===== config.mk =====
export PLATFORM = ihp-sg13g2
export DESIGN_NAME = joypad_reader_flat
export DESIGN_NICKNAME = d
export VERILOG_FILES = /design/src/rtl/joypad_reader_if.sv /design/src/rtl/joypad_reader.sv /design/src/flat_wrapper.sv
export SDC_FILE = /design/constraint.sdc
export NUM_CORES = 1
export LEC_CHECK = 0
export BUFFER_PORTS_ARGS = -buffer_cell sg13g2_buf_2
export CAP_MARGIN = 5
export CORE_MARGIN = 17
export CORE_UTILIZATION = 57
export DETAILED_ROUTE_END_ITERATION = 16
export PLACE_DENSITY = 0.81
export SYNTH_ARGS = -nofsm -noshare
export SYNTH_HDL_FRONTEND = slang
export SYNTH_SLANG_ARGS = --single-unit

===== constraint.sdc =====
create_clock -name clock -period 2.36 [get_ports clock]
set_input_delay 0.354 -clock clock [delete_from_list [all_inputs] [get_ports clock]]
set_output_delay 0.354 -clock clock [all_outputs]
set_load 0.01 [all_outputs]

===== src/rtl/joypad_reader_if.sv =====
// rtl/joypad_reader_if.sv - NES-side, pad-side and poll control signals of the joypad reader
interface joypad_reader_if #(
  parameter int NUM_PADS = 2,
  parameter int BITS     = 8
) ();
  logic                     ce;
  logic                     mode;
  logic                     poll_start;
  logic                     nes_strobe;
  logic [NUM_PADS-1:0]      nes_clock;
  logic [NUM_PADS-1:0]      joy_data;
  logic                     joy_strobe;
  logic [NUM_PADS-1:0]      joy_clock;
  logic [NUM_PADS-1:0]      nes_data;
  logic [NUM_PADS*BITS-1:0] buttons;
  logic                     valid;
  logic                     busy;

  modport master (
    output ce, mode, poll_start, nes_strobe, nes_clock, joy_data,
    input  joy_strobe, joy_clock, nes_data, buttons, valid, busy
  );

  modport slave (
    input  ce, mode, poll_start, nes_strobe, nes_clock, joy_data,
    output joy_strobe, joy_clock, nes_data, buttons, valid, busy
  );
endinterface


===== src/rtl/joypad_reader.sv =====
// rtl/joypad_reader.sv - NES joypad passthrough / autonomous poller with shift-register emulation
module joypad_reader #(
  parameter int NUM_PADS    = 2,
  parameter int BITS        = 8,
  parameter int CLK_DIV     = 6,
  parameter int SYNC_STAGES = 2
) (
  input  logic           clock,
  input  logic           reset,
  joypad_reader_if.slave bus
);
  localparam int PW = $clog2(CLK_DIV);
  localparam int IW = $clog2(BITS);
  localparam logic [PW-1:0] PHASE_LAST = PW'(CLK_DIV - 1);
  localparam logic [IW-1:0] IDX_LAST   = IW'(BITS - 1);

  typedef enum logic [2:0] {IDLE, STROBE, CLK_HI, CLK_LO, DONE} state_t;

  state_t                            state_q, state_d;
  logic [PW-1:0]                     phase_q, phase_d;
  logic [IW-1:0]                     idx_q, idx_d;
  logic                              mode_q, mode_d;
  logic                              busy_q, busy_d;
  logic                              valid_q, valid_d;
  logic                              jstrobe_q, jstrobe_d;
  logic                              jclock_q, jclock_d;
  logic [SYNC_STAGES*NUM_PADS-1:0]   sync_q, sync_d;
  logic [NUM_PADS-1:0]               sync_data;
  logic                              cap;
  logic [IW-1:0]                     cap_idx;
  logic                              phase_last;

  assign sync_d     = {sync_q[(SYNC_STAGES-1)*NUM_PADS-1:0], bus.joy_data};
  assign sync_data  = ~sync_q[SYNC_STAGES*NUM_PADS-1 -: NUM_PADS];
  assign phase_last = (phase_q == PHASE_LAST);

  always_comb begin
    state_d = state_q;
    phase_d = phase_q;
    idx_d   = idx_q;
    cap     = 1'b0;
    cap_idx = '0;
    mode_d  = (state_q == IDLE) ? bus.mode : mode_q;

    case (state_q)
      IDLE: begin
        if (bus.ce && mode_q && bus.poll_start) begin
          state_d = STROBE;
          phase_d = '0;
          idx_d   = IW'(1);
        end
      end
      STROBE, CLK_HI, CLK_LO: begin
        if (bus.ce) begin
          phase_d = phase_last ? '0 : phase_q + 1'b1;
          if (phase_last) begin
            case (state_q)
              STROBE: begin
                cap     = 1'b1;
                state_d = CLK_HI;
              end
              CLK_HI: begin
                cap     = 1'b1;
                cap_idx = idx_q;
                state_d = CLK_LO;
              end
              default: begin
                if (idx_q < IDX_LAST) begin
                  idx_d   = idx_q + 1'b1;
                  state_d = CLK_HI;
                end else begin
                  state_d = DONE;
                end
              end
            endcase
          end
        end
      end
      // DONE lasts one clock regardless of ce so valid is a single-clock pulse
      DONE:    state_d = IDLE;
      default: state_d = IDLE;
    endcase

    busy_d    = (state_d == STROBE) || (state_d == CLK_HI) || (state_d == CLK_LO);
    jstrobe_d = (state_d == STROBE);
    jclock_d  = (state_d == CLK_HI);
    valid_d   = (state_d == DONE);
  end

  always_ff @(posedge clock or posedge reset) begin
    if (reset) begin
      state_q   <= IDLE;
      phase_q   <= '0;
      idx_q     <= '0;
      mode_q    <= 1'b0;
      busy_q    <= 1'b0;
      valid_q   <= 1'b0;
      jstrobe_q <= 1'b0;
      jclock_q  <= 1'b0;
      sync_q    <= '1;
    end else begin
      state_q   <= state_d;
      phase_q   <= phase_d;
      idx_q     <= idx_d;
      mode_q    <= mode_d;
      busy_q    <= busy_d;
      valid_q   <= valid_d;
      jstrobe_q <= jstrobe_d;
      jclock_q  <= jclock_d;
      sync_q    <= sync_d;
    end
  end

  assign bus.joy_strobe = mode_q ? jstrobe_q : bus.nes_strobe;
  assign bus.joy_clock  = mode_q ? {NUM_PADS{jclock_q}} : bus.nes_clock;
  assign bus.busy       = busy_q;
  assign bus.valid      = valid_q;

  for (genvar p = 0; p < NUM_PADS; p++) begin : g_pad
    logic [BITS-1:0] shadow_q, shadow_d;
    logic [BITS-1:0] buttons_q, buttons_d;
    logic [BITS-1:0] emu_q, emu_d;
    logic [BITS-1:0] mask;
    logic            pt_q, pt_d;
    logic            nclk_q, nclk_d;
    logic            fall;

    assign fall   = nclk_q & ~bus.nes_clock[p];
    assign nclk_d = bus.nes_clock[p];
    assign mask   = {{(BITS-1){1'b0}}, 1'b1} << cap_idx;

    always_comb begin
      shadow_d = shadow_q;
      if (cap) shadow_d = (shadow_q & ~mask) | (sync_data[p] ? mask : '0);
      buttons_d = valid_d ? shadow_d : buttons_q;

      pt_d = pt_q;
      if (bus.nes_strobe || fall) pt_d = sync_data[p];

      // strobe loads buttons_d so a poll finishing this clock is seen immediately
      emu_d = emu_q;
      if (bus.nes_strobe)  emu_d = buttons_d;
      else if (fall)       emu_d = {1'b1, emu_q[BITS-1:1]};
    end

    always_ff @(posedge clock or posedge reset) begin
      if (reset) begin
        shadow_q  <= '0;
        buttons_q <= '0;
        emu_q     <= '0;
        pt_q      <= 1'b0;
        nclk_q    <= 1'b0;
      end else begin
        shadow_q  <= shadow_d;
        buttons_q <= buttons_d;
        emu_q     <= emu_d;
        pt_q      <= pt_d;
        nclk_q    <= nclk_d;
      end
    end

    assign bus.buttons[p*BITS +: BITS] = buttons_q;
    assign bus.nes_data[p]             = mode_q ? emu_q[0] : pt_q;
  end
endmodule


===== src/flat_wrapper.sv =====
// flat-port wrapper written by rule: the top's interface ports become plain ports
module joypad_reader_flat 
#(
  parameter int NUM_PADS    = 2,
  parameter int BITS        = 8,
  parameter int CLK_DIV     = 6,
  parameter int SYNC_STAGES = 2
)
  (clock, reset, bus_ce, bus_mode, bus_poll_start, bus_nes_strobe, bus_nes_clock, bus_joy_data, bus_joy_strobe, bus_joy_clock, bus_nes_data, bus_buttons, bus_valid, bus_busy);
  joypad_reader_if #(.NUM_PADS(NUM_PADS), .BITS(BITS)) bus_i ();
  input  logic clock;
  input  logic reset;
  input wire logic [$bits(bus_i.ce)-1:0] bus_ce;
  input wire logic [$bits(bus_i.mode)-1:0] bus_mode;
  input wire logic [$bits(bus_i.poll_start)-1:0] bus_poll_start;
  input wire logic [$bits(bus_i.nes_strobe)-1:0] bus_nes_strobe;
  input wire logic [$bits(bus_i.nes_clock)-1:0] bus_nes_clock;
  input wire logic [$bits(bus_i.joy_data)-1:0] bus_joy_data;
  output wire logic [$bits(bus_i.joy_strobe)-1:0] bus_joy_strobe;
  output wire logic [$bits(bus_i.joy_clock)-1:0] bus_joy_clock;
  output wire logic [$bits(bus_i.nes_data)-1:0] bus_nes_data;
  output wire logic [$bits(bus_i.buttons)-1:0] bus_buttons;
  output wire logic [$bits(bus_i.valid)-1:0] bus_valid;
  output wire logic [$bits(bus_i.busy)-1:0] bus_busy;
  assign bus_i.ce = bus_ce;
  assign bus_i.mode = bus_mode;
  assign bus_i.poll_start = bus_poll_start;
  assign bus_i.nes_strobe = bus_nes_strobe;
  assign bus_i.nes_clock = bus_nes_clock;
  assign bus_i.joy_data = bus_joy_data;
  assign bus_joy_strobe = bus_i.joy_strobe;
  assign bus_joy_clock = bus_i.joy_clock;
  assign bus_nes_data = bus_i.nes_data;
  assign bus_buttons = bus_i.buttons;
  assign bus_valid = bus_i.valid;
  assign bus_busy = bus_i.busy;
  joypad_reader #(.NUM_PADS(NUM_PADS), .BITS(BITS), .CLK_DIV(CLK_DIV), .SYNC_STAGES(SYNC_STAGES)) u_core (.clock(clock), .reset(reset), .bus(bus_i));
endmodule

### After elaboration in Yosys (flattened, before gate mapping)

Index checks and enable logic that the tools add are counted.

* output and inout port bits: 23
* logic and storage cells: 98
* bits in registers: 70
* input port bits: 10

* eq/ne operators: 13
* bitwise gates (word level): 10
* order comparisons: 1
* $add $sub $neg: 2
* multiplexer cells: 38
* shift-type cells: 1
* reductions and logical operators: 14

Operators with widths (number)
* two-way mux 8 bit: 10
* two-way mux 3 bit: 16
* case mux 3 bit (2 select lines): 4
* bitwise AND 8 bit: 2
* OR 8 bit: 2
* equality test 3 x 2 -> 1 bit (second input constant): 4
* NOT 8 bit: 1
* << shifter 1 x 3 -> 8 bit (first input constant): 1
* two-way mux 1 bit: 7
* adder 3 x 1 -> 3 bit (second input constant): 2
* equality test 3 x 1 -> 1 bit (second input constant): 2
* equality test 3 bit (second input constant): 2
* inequality test 2 bit (second input constant): 3
* AND reduction 6 bit: 1
* nonzero test 2 bit: 3
* logical OR 1 bit: 4
* inequality test 2 x 1 -> 1 bit (second input constant): 2
* logical NOT 3 bit: 1
* less-than comparator 3 bit (second input constant): 1
* AND reduction 3 bit: 1
* OR reduction 3 bit: 1
* bitwise AND 1 bit: 2
* logical AND 1 bit: 2
* two-way mux 2 bit: 1
* other kinds (3): 4

### Longest topological paths before layout

Gate-level depths: netlist (run 1).

* depth after elaboration: 12
* gate-level depth with buffers: 6
* depth with buffers taken out: 4

### Worst setup path before layout (run 1)

No wires, ideal clock.

* kind: input-to-reg
* start: input port bus_ce
* end: register u_core.g_pad[0].emu_q[0]
* data arrival time: 1.402 ns
* stages: 5
* library setup time: 0.122 ns
* buffers on the path: 1
* path slack: 0.836 ns
* required time: 2.238 ns
* path through: nand2_1 -> nor4_2 -> buf_8 -> mux2_2 -> mux2_1

* elaborated cells between the ends (all ways): 18
* classes of those cells: eq/ne: 1; shift: 1; mux: 11; bitwise: 3; reduce/logical: 2

RTL lines
* start, declared: line flat_wrapper.sv:13 `input wire logic [$bits(bus_i.ce)-1:0] bus_ce;`
* logical AND 1 bit (2 in a row): line joypad_reader.sv:47 `if (bus.ce && mode_q && bus.poll_start) begin`
* two-way mux 3 bit: line joypad_reader.sv:47
* case mux 3 bit (2 select lines) *: line joypad_reader.sv:45 `case (state_q)`
* via u_core.state_d[2]: line joypad_reader.sv:19 `state_t state_q, state_d;`
* equality test 3 bit *: line joypad_reader.sv:87 `valid_d = (state_d == DONE);`
* two-way mux 8 bit *: line joypad_reader.sv:135 `buttons_d = valid_d ? shadow_d : buttons_q;`
* via u_core.g_pad[0].buttons_d[0]: line joypad_reader.sv:121 `logic [BITS-1:0] buttons_q, buttons_d;`
* two-way mux 8 bit *: line joypad_reader.sv:142 `if (bus.nes_strobe) emu_d = buttons_d;`
* end signal, assigned: line joypad_reader.sv:156 `emu_q <= emu_d;`
* end, declared: line joypad_reader.sv:122 `logic [BITS-1:0] emu_q, emu_d;`

Mark *: on every way through the listed nets, which the timed path passes. The rest lies on a longest branch.
A chain may end at the register's enable or synchronous reset.

### Worst setup path in the final report (run 1)

* start: register u_core.phase_q[0]
* end: register u_core.g_pad[1].emu_q[5]

* longest elaborated chain between the ends: 11
* elaborated cells between the ends (all ways): 19
* classes of those cells: eq/ne: 2; shift: 1; mux: 13; bitwise: 3

Ends and longest elaborated chain
* start, declared: line joypad_reader.sv:20 `logic [PW-1:0] phase_q, phase_d;`
* start signal, assigned: line joypad_reader.sv:103 `phase_q <= phase_d;`
* equality test 3 bit *: line joypad_reader.sv:35 `assign phase_last = (phase_q == PHASE_LAST);`
* two-way mux 3 bit: line joypad_reader.sv:56 `if (phase_last) begin`
* two-way mux 3 bit: line joypad_reader.sv:54 `if (bus.ce) begin`
* two-way mux 3 bit: line joypad_reader.sv:45
* << shifter 1 x 3 -> 8 bit: line joypad_reader.sv:130 `assign mask = {{(BITS-1){1'b0}}, 1'b1} << cap_idx;`
* NOT 8 bit: line joypad_reader.sv:134 `if (cap) shadow_d = (shadow_q & ~mask) | (sync_data[p] ? mask : '0);`
* bitwise AND 8 bit: line joypad_reader.sv:134
* OR 8 bit: line joypad_reader.sv:134
* two-way mux 8 bit: line joypad_reader.sv:134
* two-way mux 8 bit *: line joypad_reader.sv:135
* via u_core.g_pad[1].buttons_d[5]: line joypad_reader.sv:121
* two-way mux 8 bit *: line joypad_reader.sv:142
* end signal, assigned: line joypad_reader.sv:156
* end, declared: line joypad_reader.sv:122

Marks and branches as above.

==> results of run 1 <==
[layer usage]
layer	GRT usage, %	vias up	wire, um
Metal5	0	-	0
Metal4	0	0	32
Metal3	10.46	10	3420
Metal2	17.98	880	4695
Metal1	-	1013	-
[Yosys cell counts, drive strengths merged]
cell type	count	area (um2)
nand3	5	45.36
mux2	71	1317
nand2b	10	90.72
buf	10	143.3
o21ai	8	72.58
or3	1	12.70
nor2b	2	18.14
nor3	6	54.43
a21o	2	25.40
nand2	8	58.06
or4	2	29.03
and2	1	9.072
nand4	3	32.66
dfrbpq	69	3380
nand3b	1	12.70
or2	2	18.14
inv	6	32.66
a21oi	7	63.50
nor2	6	43.55
nor4	4	54.43
and4	3	43.55
and3	1	12.70
[final cells by class]
class                   count  share of cell area (%)
clock inverters            11                  0.9439
inverters                   6                  0.5149
clock buffers              17                   6.178
flip-flops and latches     69                   53.29
repair buffers             56                   7.323
multi-input cells         143                   31.75
[stage by stage]
step	total power [W]	std cells	hold WS, ps	area, um2
finish	0.003049	302	119.8	6343
global route	0.003164	302	88.70	6343
CTS	0.003058	302	110.0	6343
detailed placement	0.002218	274	187.3	5891
global placement	0.002203	274	184.2	5891
floorplan	0.002138	228	183.6	5570
[registers in the layout, summed over array words and instances (netlist names)]
signal and count:
u_core.jstrobe_q 1, u_core.g_pad.pt_q 2, u_core.state_q 3, u_core.g_pad.emu_q 16
u_core.idx_q 3, u_core.g_pad.shadow_q 16, u_core.g_pad.buttons_q 16, u_core.g_pad.nclk_q 2
u_core.sync_q 4, u_core.jclock_q 1, u_core.bus.busy 1, u_core.mode_q 1
u_core.phase_q 3
[kinds of logic after synthesis]
family                 count (synthesis)  synth area share [%]
AOI/OAI and AO/OA                     17                 2.899
buffers and inverters                 16                 3.160
DFF                                   69                 60.68
muxes                                 71                 23.65
and+or+nand+nor                       55                 9.609
[worst max-delay path, stage by stage, from the launching register on]
cell and delay (ps):
dfrbpq_1 210, nand2_1 130, buf_1 160, nor4_2 260, buf_1 270, mux2_2 240, mux2_1 110
[report_power, final]
group | total, W | switching, W | internal [W]
logic | 0.000382 | 0.000199 | 0.000183
registers | 0.00183 | 0.0000715 | 0.00175
clock network | 0.000841 | 0.000317 | 0.000524
[path summary, 6_finish.rpt]
path,startpoint,endpoint,slack [ps]
hold / removal,bus_nes_clock[0],u_core.g_pad[0].nclk_q,120
min in group asynchronous,reset,u_core.sync_q[0],330
setup reg to reg,u_core.phase_q[0],u_core.g_pad[1].emu_q[5],860
max in group asynchronous,reset,u_core.g_pad[0].shadow_q[0],1480
hold reg to reg,u_core.sync_q[1],u_core.sync_q[3],200
setup / recovery,u_core.phase_q[0],u_core.g_pad[1].emu_q[5],860
==> flow_summary.html, run 1 <==
<table>
<tr><th>Metric</th><th>Value</th></tr>
<tr><th colspan="2">Outcome</th></tr>
<tr><td>Status</td><td>finished, violations left</td></tr>
<tr><td>Failing checks</td><td>fanout limit</td></tr>
<tr><th colspan="2">CTS</th></tr>
<tr><td>Maximum count of clock buffers along a single path</td><td>2</td></tr>
<tr><td>Root Driver</td><td>buf_4</td></tr>
<tr><td>Number of hold buffers added after cts</td><td>0</td></tr>
<tr><td>TritonCTS clock tree</td><td>built</td></tr>
<tr><td>Number of buffers inserted during clock tree synthesis</td><td>17</td></tr>
<tr><td>Skew-Pair Late Insertion Delay</td><td>330 ps</td></tr>
<tr><td>H-Tree Depth</td><td>4</td></tr>
<tr><td>Clock sink count</td><td>69</td></tr>
<tr><td>Gates resized, CTS repair</td><td>0</td></tr>
<tr><td>Number of setup buffers added after CTS</td><td>0</td></tr>
<tr><td>Clock transition at path regs</td><td>30 ps</td></tr>
<tr><th colspan="2">Setup path</th></tr>
<tr><td>Critical path class</td><td>flip-flop to flip-flop</td></tr>
<tr><td>Category of the worst setup path launch point</td><td>flip-flop</td></tr>
<tr><td>Cell count of the worst reg-to-reg path</td><td>6</td></tr>
<tr><td>Kind of end point of the critical path</td><td>flip-flop</td></tr>
<tr><td>Crit path DAT</td><td>1710 ps</td></tr>
<tr><td>CP max FO</td><td>8</td></tr>
<tr><td>Required time worst endpoint</td><td>2580 ps</td></tr>
<tr><th colspan="2">Hold path</th></tr>
<tr><td>Hold Crit Class</td><td>input pin to flip-flop</td></tr>
<tr><td>Hold path depth</td><td>1</td></tr>
<tr><th colspan="2">Layout</th></tr>
<tr><td>Commonest non-fill, non-tap cells in the layout</td><td>dfrbpq_1 (69), mux2_1 (55), buf_2 (32)</td></tr>
<tr><td>End-of-flow core utilization</td><td>68.21%</td></tr>
<tr><td>Area of the multi-input gates</td><td>2014 um2</td></tr>
<tr><td>Layout Nets</td><td>303</td></tr>
<tr><td>Share of post-route cells with drive strength above 1</td><td>21.85%</td></tr>
<tr><td>Final-layout fill cell count</td><td>416</td></tr>
<tr><td>Combined flip-flop and latch cell area</td><td>3380 um2</td></tr>
<tr><td>Layout Area Growth over Synthesis</td><td>13.88%</td></tr>
<tr><td>Inserted Diodes</td><td>0</td></tr>
<tr><td>Most common cell after layout, fill and taps aside</td><td>dfrbpq_1</td></tr>
<tr><th colspan="2">Timing</th></tr>
<tr><td>Rel. slew slack</td><td>85.19%</td></tr>
<tr><td>Final TNS setup</td><td>0 ps</td></tr>
<tr><td>Slew Viols, Final</td><td>0</td></tr>
<tr><td>Max-fanout violation count</td><td>1</td></tr>
<tr><td>Fin crit share</td><td>63.38%</td></tr>
<tr><td>Final setup margin</td><td>864.3 ps</td></tr>
<tr><td>Count of final setup violators</td><td>0</td></tr>
<tr><td>Top achievable clock speed</td><td>0.6686 GHz</td></tr>
<tr><td>Post-route clock skew</td><td>3.026 ps</td></tr>
<tr><td>Unrepaired setup endpoints after global routing</td><td>false</td></tr>
<tr><td>Min Tclk post-route</td><td>1496 ps</td></tr>
<tr><td>Slew of the pin with the lowest slew margin</td><td>371.2 ps</td></tr>
<tr><td>Final Hold Fails</td><td>0</td></tr>
<tr><th colspan="2">Drt</th></tr>
<tr><td>Starting DRC count in detailed routing</td><td>116</td></tr>
<tr><td>Via count</td><td>1903</td></tr>
<tr><td>DRC violation count after routing</td><td>0</td></tr>
<tr><td>Count of TritonRoute iterations in the first routing pass</td><td>4</td></tr>
<tr><td>DR vias/cell</td><td>6.301</td></tr>
<tr><td>Routed wirelength normalized by instance count</td><td>26.98 um</td></tr>
<tr><td>Sum of routed wire length over all layers</td><td>8148 um</td></tr>
<tr><td>Antenna-violating nets left</td><td>0</td></tr>
<tr><th colspan="2">Placement</th></tr>
<tr><td>IO buf count</td><td>32</td></tr>
<tr><td>Final Wtd Congestion</td><td>0.4589</td></tr>
<tr><td>Final HPWL from detailed placement</td><td>6043 um</td></tr>
<tr><td>Worst-case setup slack after placement</td><td>662.7 ps</td></tr>
<tr><th colspan="2">Global routing</th></tr>
<tr><td>Initial antenna violation count</td><td>0</td></tr>
<tr><td>First-pass GRT wire length</td><td>13190 um</td></tr>
<tr><td>Total global-route track usage</td><td>6.882%</td></tr>
<tr><td>Largest net degree at the start of global routing</td><td>17</td></tr>
<tr><td>GRT overflow</td><td>0</td></tr>
<tr><td>Number of global-route vias before repair</td><td>2010</td></tr>
<tr><th colspan="2">Synthesis</th></tr>
<tr><td>Netlist cell types</td><td>26</td></tr>
<tr><td>Yosys warnings</td><td>1</td></tr>
<tr><td>Synth Register Bits</td><td>69</td></tr>
<tr><td>Cell area after synthesis</td><td>5570 um2</td></tr>
<tr><td>Mean post-synth cell area</td><td>24.43 um2</td></tr>
<tr><td>Syn Nets</td><td>238</td></tr>
<tr><td>Sequential share of the synthesized area</td><td>60.68%</td></tr>
<tr><td>Synthesized netlist cell count</td><td>228</td></tr>
<tr><th colspan="2">Floorplanning</th></tr>
<tr><td>Die extent in x</td><td>132.9 um</td></tr>
<tr><td>Vert. Die Dim</td><td>132.9 um</td></tr>
<tr><td>Overall die area</td><td>17650 um2</td></tr>
<tr><td>Row count</td><td>25</td></tr>
<tr><td>Top Ports</td><td>33</td></tr>
<tr><td>Core region area</td><td>9299 um2</td></tr>
<tr><td>Number of well-tap cells placed</td><td>0</td></tr>
<tr><td>Initial cell density of the core</td><td>59.90%</td></tr>
<tr><th colspan="2">Power and ir drop</th></tr>
<tr><td>Leak pwr</td><td>227.5 nW</td></tr>
<tr><td>Largest vdd supply drop</td><td>4453 uV</td></tr>
<tr><td>Total power per unit cell area</td><td>480.7 nW/um2</td></tr>
<tr><th colspan="2">Flow run</th></tr>
<tr><td>MaxCap Viol Count</td><td>0</td></tr>
</table>
Note: power is estimated with default switching activity, not from simulation.
==> run 2, diff against run 1 <==
- clock period: 2.36 -> 1.4 ns (I/O delays scaled with it)
==> flow_summary.html, run 2 (synthesis gave the netlist of run 1 again) <==
<table>
<tr><th>Metric</th><th>Value</th></tr>
<tr><th colspan="2">Layout</th></tr>
<tr><td>Inserted Diodes</td><td>0</td></tr>
<tr><td>Final-layout fill cell count</td><td>399</td></tr>
<tr><td>Most common cell after layout, fill and taps aside</td><td>dfrbpq_1</td></tr>
<tr><td>Cell area after layout</td><td>6535 um2</td></tr>
<tr><td>Share of post-route cells with drive strength above 1</td><td>23.82%</td></tr>
<tr><td>End-of-flow core utilization</td><td>70.28%</td></tr>
<tr><td>Largest registers ranked by flip-flop count</td><td>u_core.g_pad.buttons_q x16, u_core.g_pad.emu_q x16, u_core.g_pad.shadow_q x16</td></tr>
<tr><td>Layout Nets</td><td>316</td></tr>
<tr><td>Commonest non-fill, non-tap cells in the layout</td><td>dfrbpq_1 (67), mux2_1 (55), buf_2 (38)</td></tr>
<tr><td>Layout Area Growth over Synthesis</td><td>17.33%</td></tr>
<tr><th colspan="2">Global routing</th></tr>
<tr><td>Initial antenna violation count</td><td>0</td></tr>
<tr><td>First-pass GRT wire length</td><td>13180 um</td></tr>
<tr><td>GRT overflow</td><td>0</td></tr>
<tr><td>Largest net degree at the start of global routing</td><td>17</td></tr>
<tr><td>Number of global-route vias before repair</td><td>2000</td></tr>
<tr><td>Total global-route track usage</td><td>6.882%</td></tr>
<tr><th colspan="2">Floorplanning</th></tr>
<tr><td>Overall die area</td><td>17650 um2</td></tr>
<tr><td>Row count</td><td>25</td></tr>
<tr><td>Vert. Die Dim</td><td>132.9 um</td></tr>
<tr><td>Die extent in x</td><td>132.9 um</td></tr>
<tr><td>Number of well-tap cells placed</td><td>0</td></tr>
<tr><td>Initial cell density of the core</td><td>59.90%</td></tr>
<tr><td>Core region area</td><td>9299 um2</td></tr>
<tr><td>Top Ports</td><td>33</td></tr>
<tr><th colspan="2">Setup path</th></tr>
<tr><td>Ordered cell list for the critical path</td><td>nand2_1, or3_1, nor4_1, buf_1, mux2_1</td></tr>
<tr><td>Category of the worst setup path launch point</td><td>flip-flop</td></tr>
<tr><td>Kind of cell with the highest combined delay on the critical path</td><td>simple AND/OR/NAND/NOR gates</td></tr>
<tr><td>Critical Path Max Stage Delay</td><td>280 ps</td></tr>
<tr><td>Slowest cell on the critical path</td><td>nor4_1</td></tr>
<tr><td>Crit path DAT</td><td>1500 ps</td></tr>
<tr><td>Bufs and invs on worst path</td><td>1</td></tr>
<tr><td>Register-to-Register Setup Slack</td><td>110 ps</td></tr>
<tr><td>Worst reg2reg path endpoint</td><td>u_core.g_pad[1].shadow_q[3]</td></tr>
<tr><td>Cell count of the worst reg-to-reg path</td><td>5</td></tr>
<tr><td>CP max FO</td><td>5</td></tr>
<tr><td>Critical path class</td><td>flip-flop to flip-flop</td></tr>
<tr><td>Required time worst endpoint</td><td>1610 ps</td></tr>
<tr><td>Kind of end point of the critical path</td><td>flip-flop</td></tr>
<tr><td>Startpoint of the worst-slack reg-to-reg timing path</td><td>u_core.phase_q[0]</td></tr>
<tr><th colspan="2">Power and ir drop</th></tr>
<tr><td>Sequential share of power</td><td>59.3%</td></tr>
<tr><td>Total power per unit cell area</td><td>798.3 nW/um2</td></tr>
<tr><td>Clock network power share</td><td>28.1%</td></tr>
<tr><td>Tot Pwr</td><td>0.005217 W</td></tr>
<tr><td>Net switching power of the design</td><td>0.001012 W</td></tr>
<tr><td>Leak pwr</td><td>221.2 nW</td></tr>
<tr><td>Internal power</td><td>0.004205 W</td></tr>
<tr><td>Combinational share of power</td><td>12.6%</td></tr>
<tr><td>Net switching fraction of the power</td><td>19.39%</td></tr>
<tr><td>Largest vdd supply drop</td><td>5942 uV</td></tr>
<tr><th colspan="2">Placement</th></tr>
<tr><td>IO buf count</td><td>32</td></tr>
<tr><td>Final Wtd Congestion</td><td>0.4565</td></tr>
<tr><td>Placed standard-cell area</td><td>5989 um2</td></tr>
<tr><td>Final HPWL from detailed placement</td><td>6055 um</td></tr>
<tr><th colspan="2">Timing</th></tr>
<tr><td>Final Hold Fails</td><td>0</td></tr>
<tr><td>Top achievable clock speed</td><td>0.7749 GHz</td></tr>
<tr><td>Final TNS setup</td><td>0 ps</td></tr>
<tr><td>Slew Viols, Final</td><td>0</td></tr>
<tr><td>Min Tclk post-route</td><td>1291 ps</td></tr>
<tr><td>Unrepaired setup endpoints after global routing</td><td>false</td></tr>
<tr><td>Fin crit share</td><td>92.18%</td></tr>
<tr><td>Rel. slew slack</td><td>87.09%</td></tr>
<tr><td>Post-route clock skew</td><td>3.362 ps</td></tr>
<tr><td>Slew of the pin with the lowest slew margin</td><td>323.8 ps</td></tr>
<tr><td>Count of final setup violators</td><td>0</td></tr>
<tr><td>Max-fanout violation count</td><td>1</td></tr>
<tr><th colspan="2">Drt</th></tr>
<tr><td>Routed wirelength normalized by instance count</td><td>25.75 um</td></tr>
<tr><td>Count of TritonRoute iterations in the first routing pass</td><td>4</td></tr>
<tr><td>DRC violation count after routing</td><td>0</td></tr>
<tr><td>Via count</td><td>1941</td></tr>
<tr><td>Antenna-violating nets left</td><td>0</td></tr>
<tr><td>Sum of routed wire length over all layers</td><td>8215 um</td></tr>
<tr><td>DR vias/cell</td><td>6.085</td></tr>
<tr><td>Metal2 wire length</td><td>4619 um</td></tr>
<tr><td>Routed length on Metal3</td><td>3499 um</td></tr>
<tr><td>Routed wire length on Metal4</td><td>96 um</td></tr>
<tr><td>Starting DRC count in detailed routing</td><td>144</td></tr>
<tr><th colspan="2">CTS</th></tr>
<tr><td>Gates resized, CTS repair</td><td>0</td></tr>
<tr><td>Skew-Pair Late Insertion Delay</td><td>330 ps</td></tr>
<tr><td>TritonCTS clock tree</td><td>built</td></tr>
<tr><td>Clock sink count</td><td>69</td></tr>
<tr><td>Number of buffers inserted during clock tree synthesis</td><td>17</td></tr>
<tr><td>Root Driver</td><td>buf_4</td></tr>
<tr><td>H-Tree Depth</td><td>4</td></tr>
<tr><td>Number of setup buffers added after CTS</td><td>0</td></tr>
<tr><td>Clock transition at path regs</td><td>30 ps</td></tr>
<tr><td>Maximum count of clock buffers along a single path</td><td>2</td></tr>
<tr><td>Number of hold buffers added after cts</td><td>4</td></tr>
<tr><th colspan="2">Hold path</th></tr>
<tr><td>Startpoint of the worst hold path</td><td>bus_mode</td></tr>
<tr><td>Worst Hold End</td><td>u_core.mode_q</td></tr>
<tr><td>Hold path depth</td><td>2</td></tr>
<tr><td>Hold Crit Class</td><td>input pin to flip-flop</td></tr>
<tr><th colspan="2">Outcome</th></tr>
<tr><td>Status</td><td>finished, violations left</td></tr>
<tr><td>Failing checks</td><td>fanout limit</td></tr>
<tr><th colspan="2">Flow run</th></tr>
<tr><td>MaxCap Viol Count</td><td>0</td></tr>
</table>
==> run 2: cell count changes in the layout (fill, tap and decap cells not counted) <==
cell | previous run | this run
buf_2 | 32 | 38
dfrbpq_1 | 69 | 67
inv_1 | 17 | 16
inv_2 | 0 | 1
buf_1 | 24 | 30
buf_8 | 16 | 17
dfrbpq_2 | 0 | 2
dlygate4sd3_1 | 0 | 4
==> run 2: through the flow <==
| step | instances | hold slack (ps) | setup slack, ps |
|---|---|---|---|
| after floorplan | 228 | 183.6 | -8.309 |
| after global placement | 283 | 185.5 | 83.60 |
| after detailed placement | 283 | 186.1 | 75.21 |
| after CTS | 319 | 60.42 | 108.6 |
| after global routing | 319 | 44.23 | 5.745 |
| final | 319 | 73.00 | 109.4 |
==> run 2: routing by layer <==
layer / part of all wire [%] / up-vias / track usage, %
Metal5: 0 / - / 0
Metal4: 1.2 / 0 / 0
Metal2: 56 / 877 / 18.09
Metal1: - / 1045 / -
Metal3: 43 / 19 / 10.38
==> run 2: worst max-delay path by stage <==
stage                 startpoint                     endpoint  slack (ps)  cells after the start
3_5_place_dp              bus_ce  u_core.g_pad[1].shadow_q[1]          80                      5
5_1_grt        u_core.phase_q[0]  u_core.g_pad[1].shadow_q[3]           6                      5
6_report       u_core.phase_q[0]  u_core.g_pad[1].shadow_q[3]         110                      5
2_1_floorplan  u_core.state_q[2]     u_core.g_pad[0].emu_q[0]          -8                      6
4_1_cts            u_core.mode_q              bus_nes_data[0]         110                      3
3_3_place_gp              bus_ce  u_core.g_pad[1].shadow_q[3]          80                      6
==> run 2: area by class of cell <==
type | count | area, um2 | share of cell area [%]
multi-input combinational | 143 | 2014 | 30.82
clock buffer | 21 | 420.9 | 6.441
timing repair buffer | 69 | 622.3 | 9.522
inverter | 6 | 34.47 | 0.5275
clock inverter | 11 | 59.88 | 0.9162
sequential | 69 | 3384 | 51.78
==> run 2: power by group through the flow <==
stage | clock network (W) | logic (W) | registers [W]
global route | 0.00158 | 0.000726 | 0.00311
global placement | 0 | 0.000630 | 0.00311
finish | 0.00147 | 0.000656 | 0.00310
floorplan | 0 | 0.000539 | 0.00306
CTS | 0.00149 | 0.000656 | 0.00309
detailed placement | 0 | 0.000644 | 0.00312
==> run 2: worst register-to-register path, stage delays in order, from the launching register on <==
cell and delay, ps:
dfrbpq_1 230, nand2_1 140, or3_1 230, nor4_1 280, buf_1 140, mux2_1 160
==> run 3, diff against run 2 <==
- ABC_AREA: unset -> 1
- CORE_UTILIZATION: 57 -> 58
==> flow_summary.html, run 3 <==
<table>
<tr><th>Metric</th><th>Value</th></tr>
<tr><th colspan="2">Outcome</th></tr>
<tr><td>Status</td><td>finished, violations left</td></tr>
<tr><td>Failing checks</td><td>fanout limit</td></tr>
<tr><th colspan="2">Drt</th></tr>
<tr><td>Sum of routed wire length over all layers</td><td>10180 um</td></tr>
<tr><td>DR vias/cell</td><td>5.848</td></tr>
<tr><td>DRC violation count after routing</td><td>0</td></tr>
<tr><td>Starting DRC count in detailed routing</td><td>172</td></tr>
<tr><td>Via count</td><td>2690</td></tr>
<tr><td>Antenna-violating nets left</td><td>0</td></tr>
<tr><td>Routed length on Metal3</td><td>4365 um</td></tr>
<tr><td>Top Layer Used</td><td>Metal4</td></tr>
<tr><td>Count of TritonRoute iterations in the first routing pass</td><td>4</td></tr>
<tr><td>Routed wirelength normalized by instance count</td><td>22.12 um</td></tr>
<tr><td>Metal2 wire length</td><td>5439 um</td></tr>
<tr><td>Routed wire length on Metal4</td><td>371 um</td></tr>
<tr><th colspan="2">Floorplanning</th></tr>
<tr><td>Top Ports</td><td>33</td></tr>
<tr><td>Core region area</td><td>9344 um2</td></tr>
<tr><td>Row count</td><td>25</td></tr>
<tr><td>Overall die area</td><td>17830 um2</td></tr>
<tr><td>Initial cell density of the core</td><td>61.50%</td></tr>
<tr><td>Vert. Die Dim</td><td>133.5 um</td></tr>
<tr><td>Number of well-tap cells placed</td><td>0</td></tr>
<tr><td>Die extent in x</td><td>133.5 um</td></tr>
<tr><th colspan="2">Layout</th></tr>
<tr><td>Inserted Diodes</td><td>0</td></tr>
<tr><td>Cell area after layout</td><td>6846 um2</td></tr>
<tr><td>Final-layout fill cell count</td><td>416</td></tr>
<tr><td>Count of placed standard cells in the final layout, fillers left out</td><td>460</td></tr>
<tr><td>Largest registers ranked by flip-flop count</td><td>u_core.g_pad.buttons_q x16, u_core.g_pad.emu_q x16, u_core.g_pad.shadow_q x16</td></tr>
<tr><td>Layout Nets</td><td>461</td></tr>
<tr><td>Most common cell after layout, fill and taps aside</td><td>nand2_1</td></tr>
<tr><td>Layout Area Growth over Synthesis</td><td>19.13%</td></tr>
<tr><td>End-of-flow core utilization</td><td>73.26%</td></tr>
<tr><td>Share of post-route cells with drive strength above 1</td><td>15.87%</td></tr>
<tr><td>Commonest non-fill, non-tap cells in the layout</td><td>nand2_1 (98), dfrbpq_1 (66), inv_1 (51)</td></tr>
<tr><th colspan="2">CTS</th></tr>
<tr><td>Maximum count of clock buffers along a single path</td><td>2</td></tr>
<tr><td>Number of buffers inserted during clock tree synthesis</td><td>17</td></tr>
<tr><td>TritonCTS clock tree</td><td>built</td></tr>
<tr><td>Skew-Pair Late Insertion Delay</td><td>330 ps</td></tr>
<tr><td>Clock transition at path regs</td><td>30 ps</td></tr>
<tr><td>Root Driver</td><td>buf_4</td></tr>
<tr><td>Clock sink count</td><td>69</td></tr>
<tr><td>H-Tree Depth</td><td>4</td></tr>
<tr><th colspan="2">Setup path</th></tr>
<tr><td>Kind of end point of the critical path</td><td>flip-flop</td></tr>
<tr><td>CP max FO</td><td>8</td></tr>
<tr><td>Cell count of the worst reg-to-reg path</td><td>11</td></tr>
<tr><td>Slowest cell on the critical path</td><td>dfrbpq_2</td></tr>
<tr><td>Kind of cell with the highest combined delay on the critical path</td><td>simple AND/OR/NAND/NOR gates</td></tr>
<tr><td>Crit path DAT</td><td>1540 ps</td></tr>
<tr><td>Required time worst endpoint</td><td>1620 ps</td></tr>
<tr><td>Ordered cell list for the critical path</td><td>inv_1, a21oi_2, nand2_1, nand3_1, nor2_2, buf_1, buf_8, nand3_1, nand3_1, nand2_1, nand2_1</td></tr>
<tr><td>Critical path class</td><td>flip-flop to flip-flop</td></tr>
<tr><td>Critical Path Max Stage Delay</td><td>200 ps</td></tr>
<tr><td>Bufs and invs on worst path</td><td>3</td></tr>
<tr><td>Number of cells on the critical path</td><td>11</td></tr>
<tr><td>Category of the worst setup path launch point</td><td>flip-flop</td></tr>
<tr><th colspan="2">Global routing</th></tr>
<tr><td>GRT overflow</td><td>0</td></tr>
<tr><td>First-pass GRT wire length</td><td>15880 um</td></tr>
<tr><td>Initial antenna violation count</td><td>0</td></tr>
<tr><td>Number of global-route vias before repair</td><td>2668</td></tr>
<tr><td>Total global-route track usage</td><td>8.041%</td></tr>
<tr><td>Largest net degree at the start of global routing</td><td>17</td></tr>
<tr><th colspan="2">Placement</th></tr>
<tr><td>Final HPWL from detailed placement</td><td>7501 um</td></tr>
<tr><td>Worst-case setup slack after placement</td><td>25.64 ps</td></tr>
<tr><td>Cells after DPL</td><td>414</td></tr>
<tr><td>Placed standard-cell area</td><td>6202 um2</td></tr>
<tr><td>Final Wtd Congestion</td><td>0.4619</td></tr>
<tr><td>IO buf count</td><td>32</td></tr>
<tr><th colspan="2">Timing</th></tr>
<tr><td>Post-route clock skew</td><td>5.169 ps</td></tr>
<tr><td>Final setup margin</td><td>81.63 ps</td></tr>
<tr><td>Rel. slew slack</td><td>89.17%</td></tr>
<tr><td>Unrepaired setup endpoints after global routing</td><td>true</td></tr>
<tr><td>Max-fanout violation count</td><td>1</td></tr>
<tr><td>Final Hold Fails</td><td>0</td></tr>
<tr><td>Min Tclk post-route</td><td>1318 ps</td></tr>
<tr><td>Top achievable clock speed</td><td>0.7585 GHz</td></tr>
<tr><td>Fin crit share</td><td>94.17%</td></tr>
<tr><td>Count of final setup violators</td><td>0</td></tr>
<tr><td>Slew Viols, Final</td><td>0</td></tr>
<tr><td>Slew of the pin with the lowest slew margin</td><td>271.6 ps</td></tr>
<tr><th colspan="2">Synthesis</th></tr>
<tr><td>Yosys warnings</td><td>1</td></tr>
<tr><td>Syn Nets</td><td>365</td></tr>
<tr><td>Sequential share of the synthesized area</td><td>58.83%</td></tr>
<tr><td>Most instantiated library cell after synthesis</td><td>nand2_1</td></tr>
<tr><td>Cell area after synthesis</td><td>5746 um2</td></tr>
<tr><td>Synthesized netlist cell count</td><td>355</td></tr>
<tr><td>Biggest area contributors in the synthesized netlist</td><td>dfrbpq_1 (59%), nand2_1 (12%), nand3_1 (4.9%)</td></tr>
<tr><td>Netlist cell types</td><td>25</td></tr>
<tr><td>Synth top cells by count</td><td>nand2_1 (98), dfrbpq_1 (69), inv_1 (41)</td></tr>
<tr><td>Dominant register cell in the synthesized netlist</td><td>dfrbpq_1</td></tr>
<tr><td>Synth Register Bits</td><td>69</td></tr>
<tr><td>Top cell type's share of synthesized area</td><td>58.83%</td></tr>
<tr><td>Mean post-synth cell area</td><td>16.19 um2</td></tr>
<tr><td>Top cell type by total area after synthesis</td><td>dfrbpq_1</td></tr>
<tr><th colspan="2">Power and ir drop</th></tr>
<tr><td>Largest vdd supply drop</td><td>8284 uV</td></tr>
<tr><td>Total power per unit cell area</td><td>672.4 nW/um2</td></tr>
<tr><td>Tot Pwr</td><td>0.004603 W</td></tr>
<tr><td>Leak pwr</td><td>201.2 nW</td></tr>
<tr><th colspan="2">Hold path</th></tr>
<tr><td>Hold Crit Class</td><td>input pin to flip-flop</td></tr>
<tr><td>Hold path depth</td><td>2</td></tr>
<tr><th colspan="2">Flow run</th></tr>
<tr><td>MaxCap Viol Count</td><td>0</td></tr>
</table>
## run 3: changes by cell type after synthesis, moves of 7 or more
cell,previous run,this run
inv_1,6,41
mux2_2,16,0
nand3_1,5,31
a21oi_1,7,14
mux2_1,55,3
nor2_1,6,19
nand2_1,8,98
a22oi_1,0,7
nor2b_1,2,9
## run 3: power by group
group,internal (W),switching [W]
sequential,0.00280,0.0000525
clock,0.000884,0.000547
combinational,0.000136,0.000188
## run 3: stage by stage
step | hold slack, ps | setup TNS, ps
2_1_floorplan | 183.6 | 0
3_3_place_gp | 185.6 | 0
3_5_place_dp | 185.6 | 0
4_1_cts | 57.06 | 0
5_1_grt | 54.25 | -150.0
6_report | 67.70 | 0
## run 3: cells by family after synthesis
group	synth area share, %
and+or+nand+nor	27.22
AOI/OAI and AO/OA	6.469
DFF	58.83
xor gates and xnor gates	0.2526
muxes	0.9473
buffers and inverters	6.284
## run 3: final cells by class
cell class                 instances  area, um2  area share, %
sequential                        69       3386          49.46
multi-input combinational        234       2018          29.47
timing repair buffer              86      751.2          10.97
clock buffer                      17      391.9          5.725
inverter                          43      239.5          3.499
clock inverter                    11      59.88         0.8746
## run 3: repair_timing
action,CTS,global route
endpoints found under the hold margin,4,0
setup endpoints to repair,0,22
setup buffers,0,15
hold buffers,4,0
resized for setup,0,10
## run 3: path summary, 6_finish.rpt
| path | startpoint | to | slack, ps |
|---|---|---|---|
| max in group asynchronous | reset | u_core.g_pad[0].shadow_q[4] | 820 |
| min in group asynchronous | reset | u_core.g_pad[1].emu_q[5] | 140 |
| worst max-delay path | u_core.state_q[0] | u_core.g_pad[0].emu_q[2] | 80 |
| worst min register to register | u_core.sync_q[1] | u_core.sync_q[3] | 190 |
| worst max register to register | u_core.state_q[0] | u_core.g_pad[0].emu_q[2] | 80 |
| worst min-delay path | bus_mode | u_core.mode_q | 70 |
## run 3: metal layers
metal	global-route usage (%)	vias up
Metal5	0	-
Metal4	0	0
Metal3	12.47	79
Metal2	20.67	1220
Metal1	-	1391
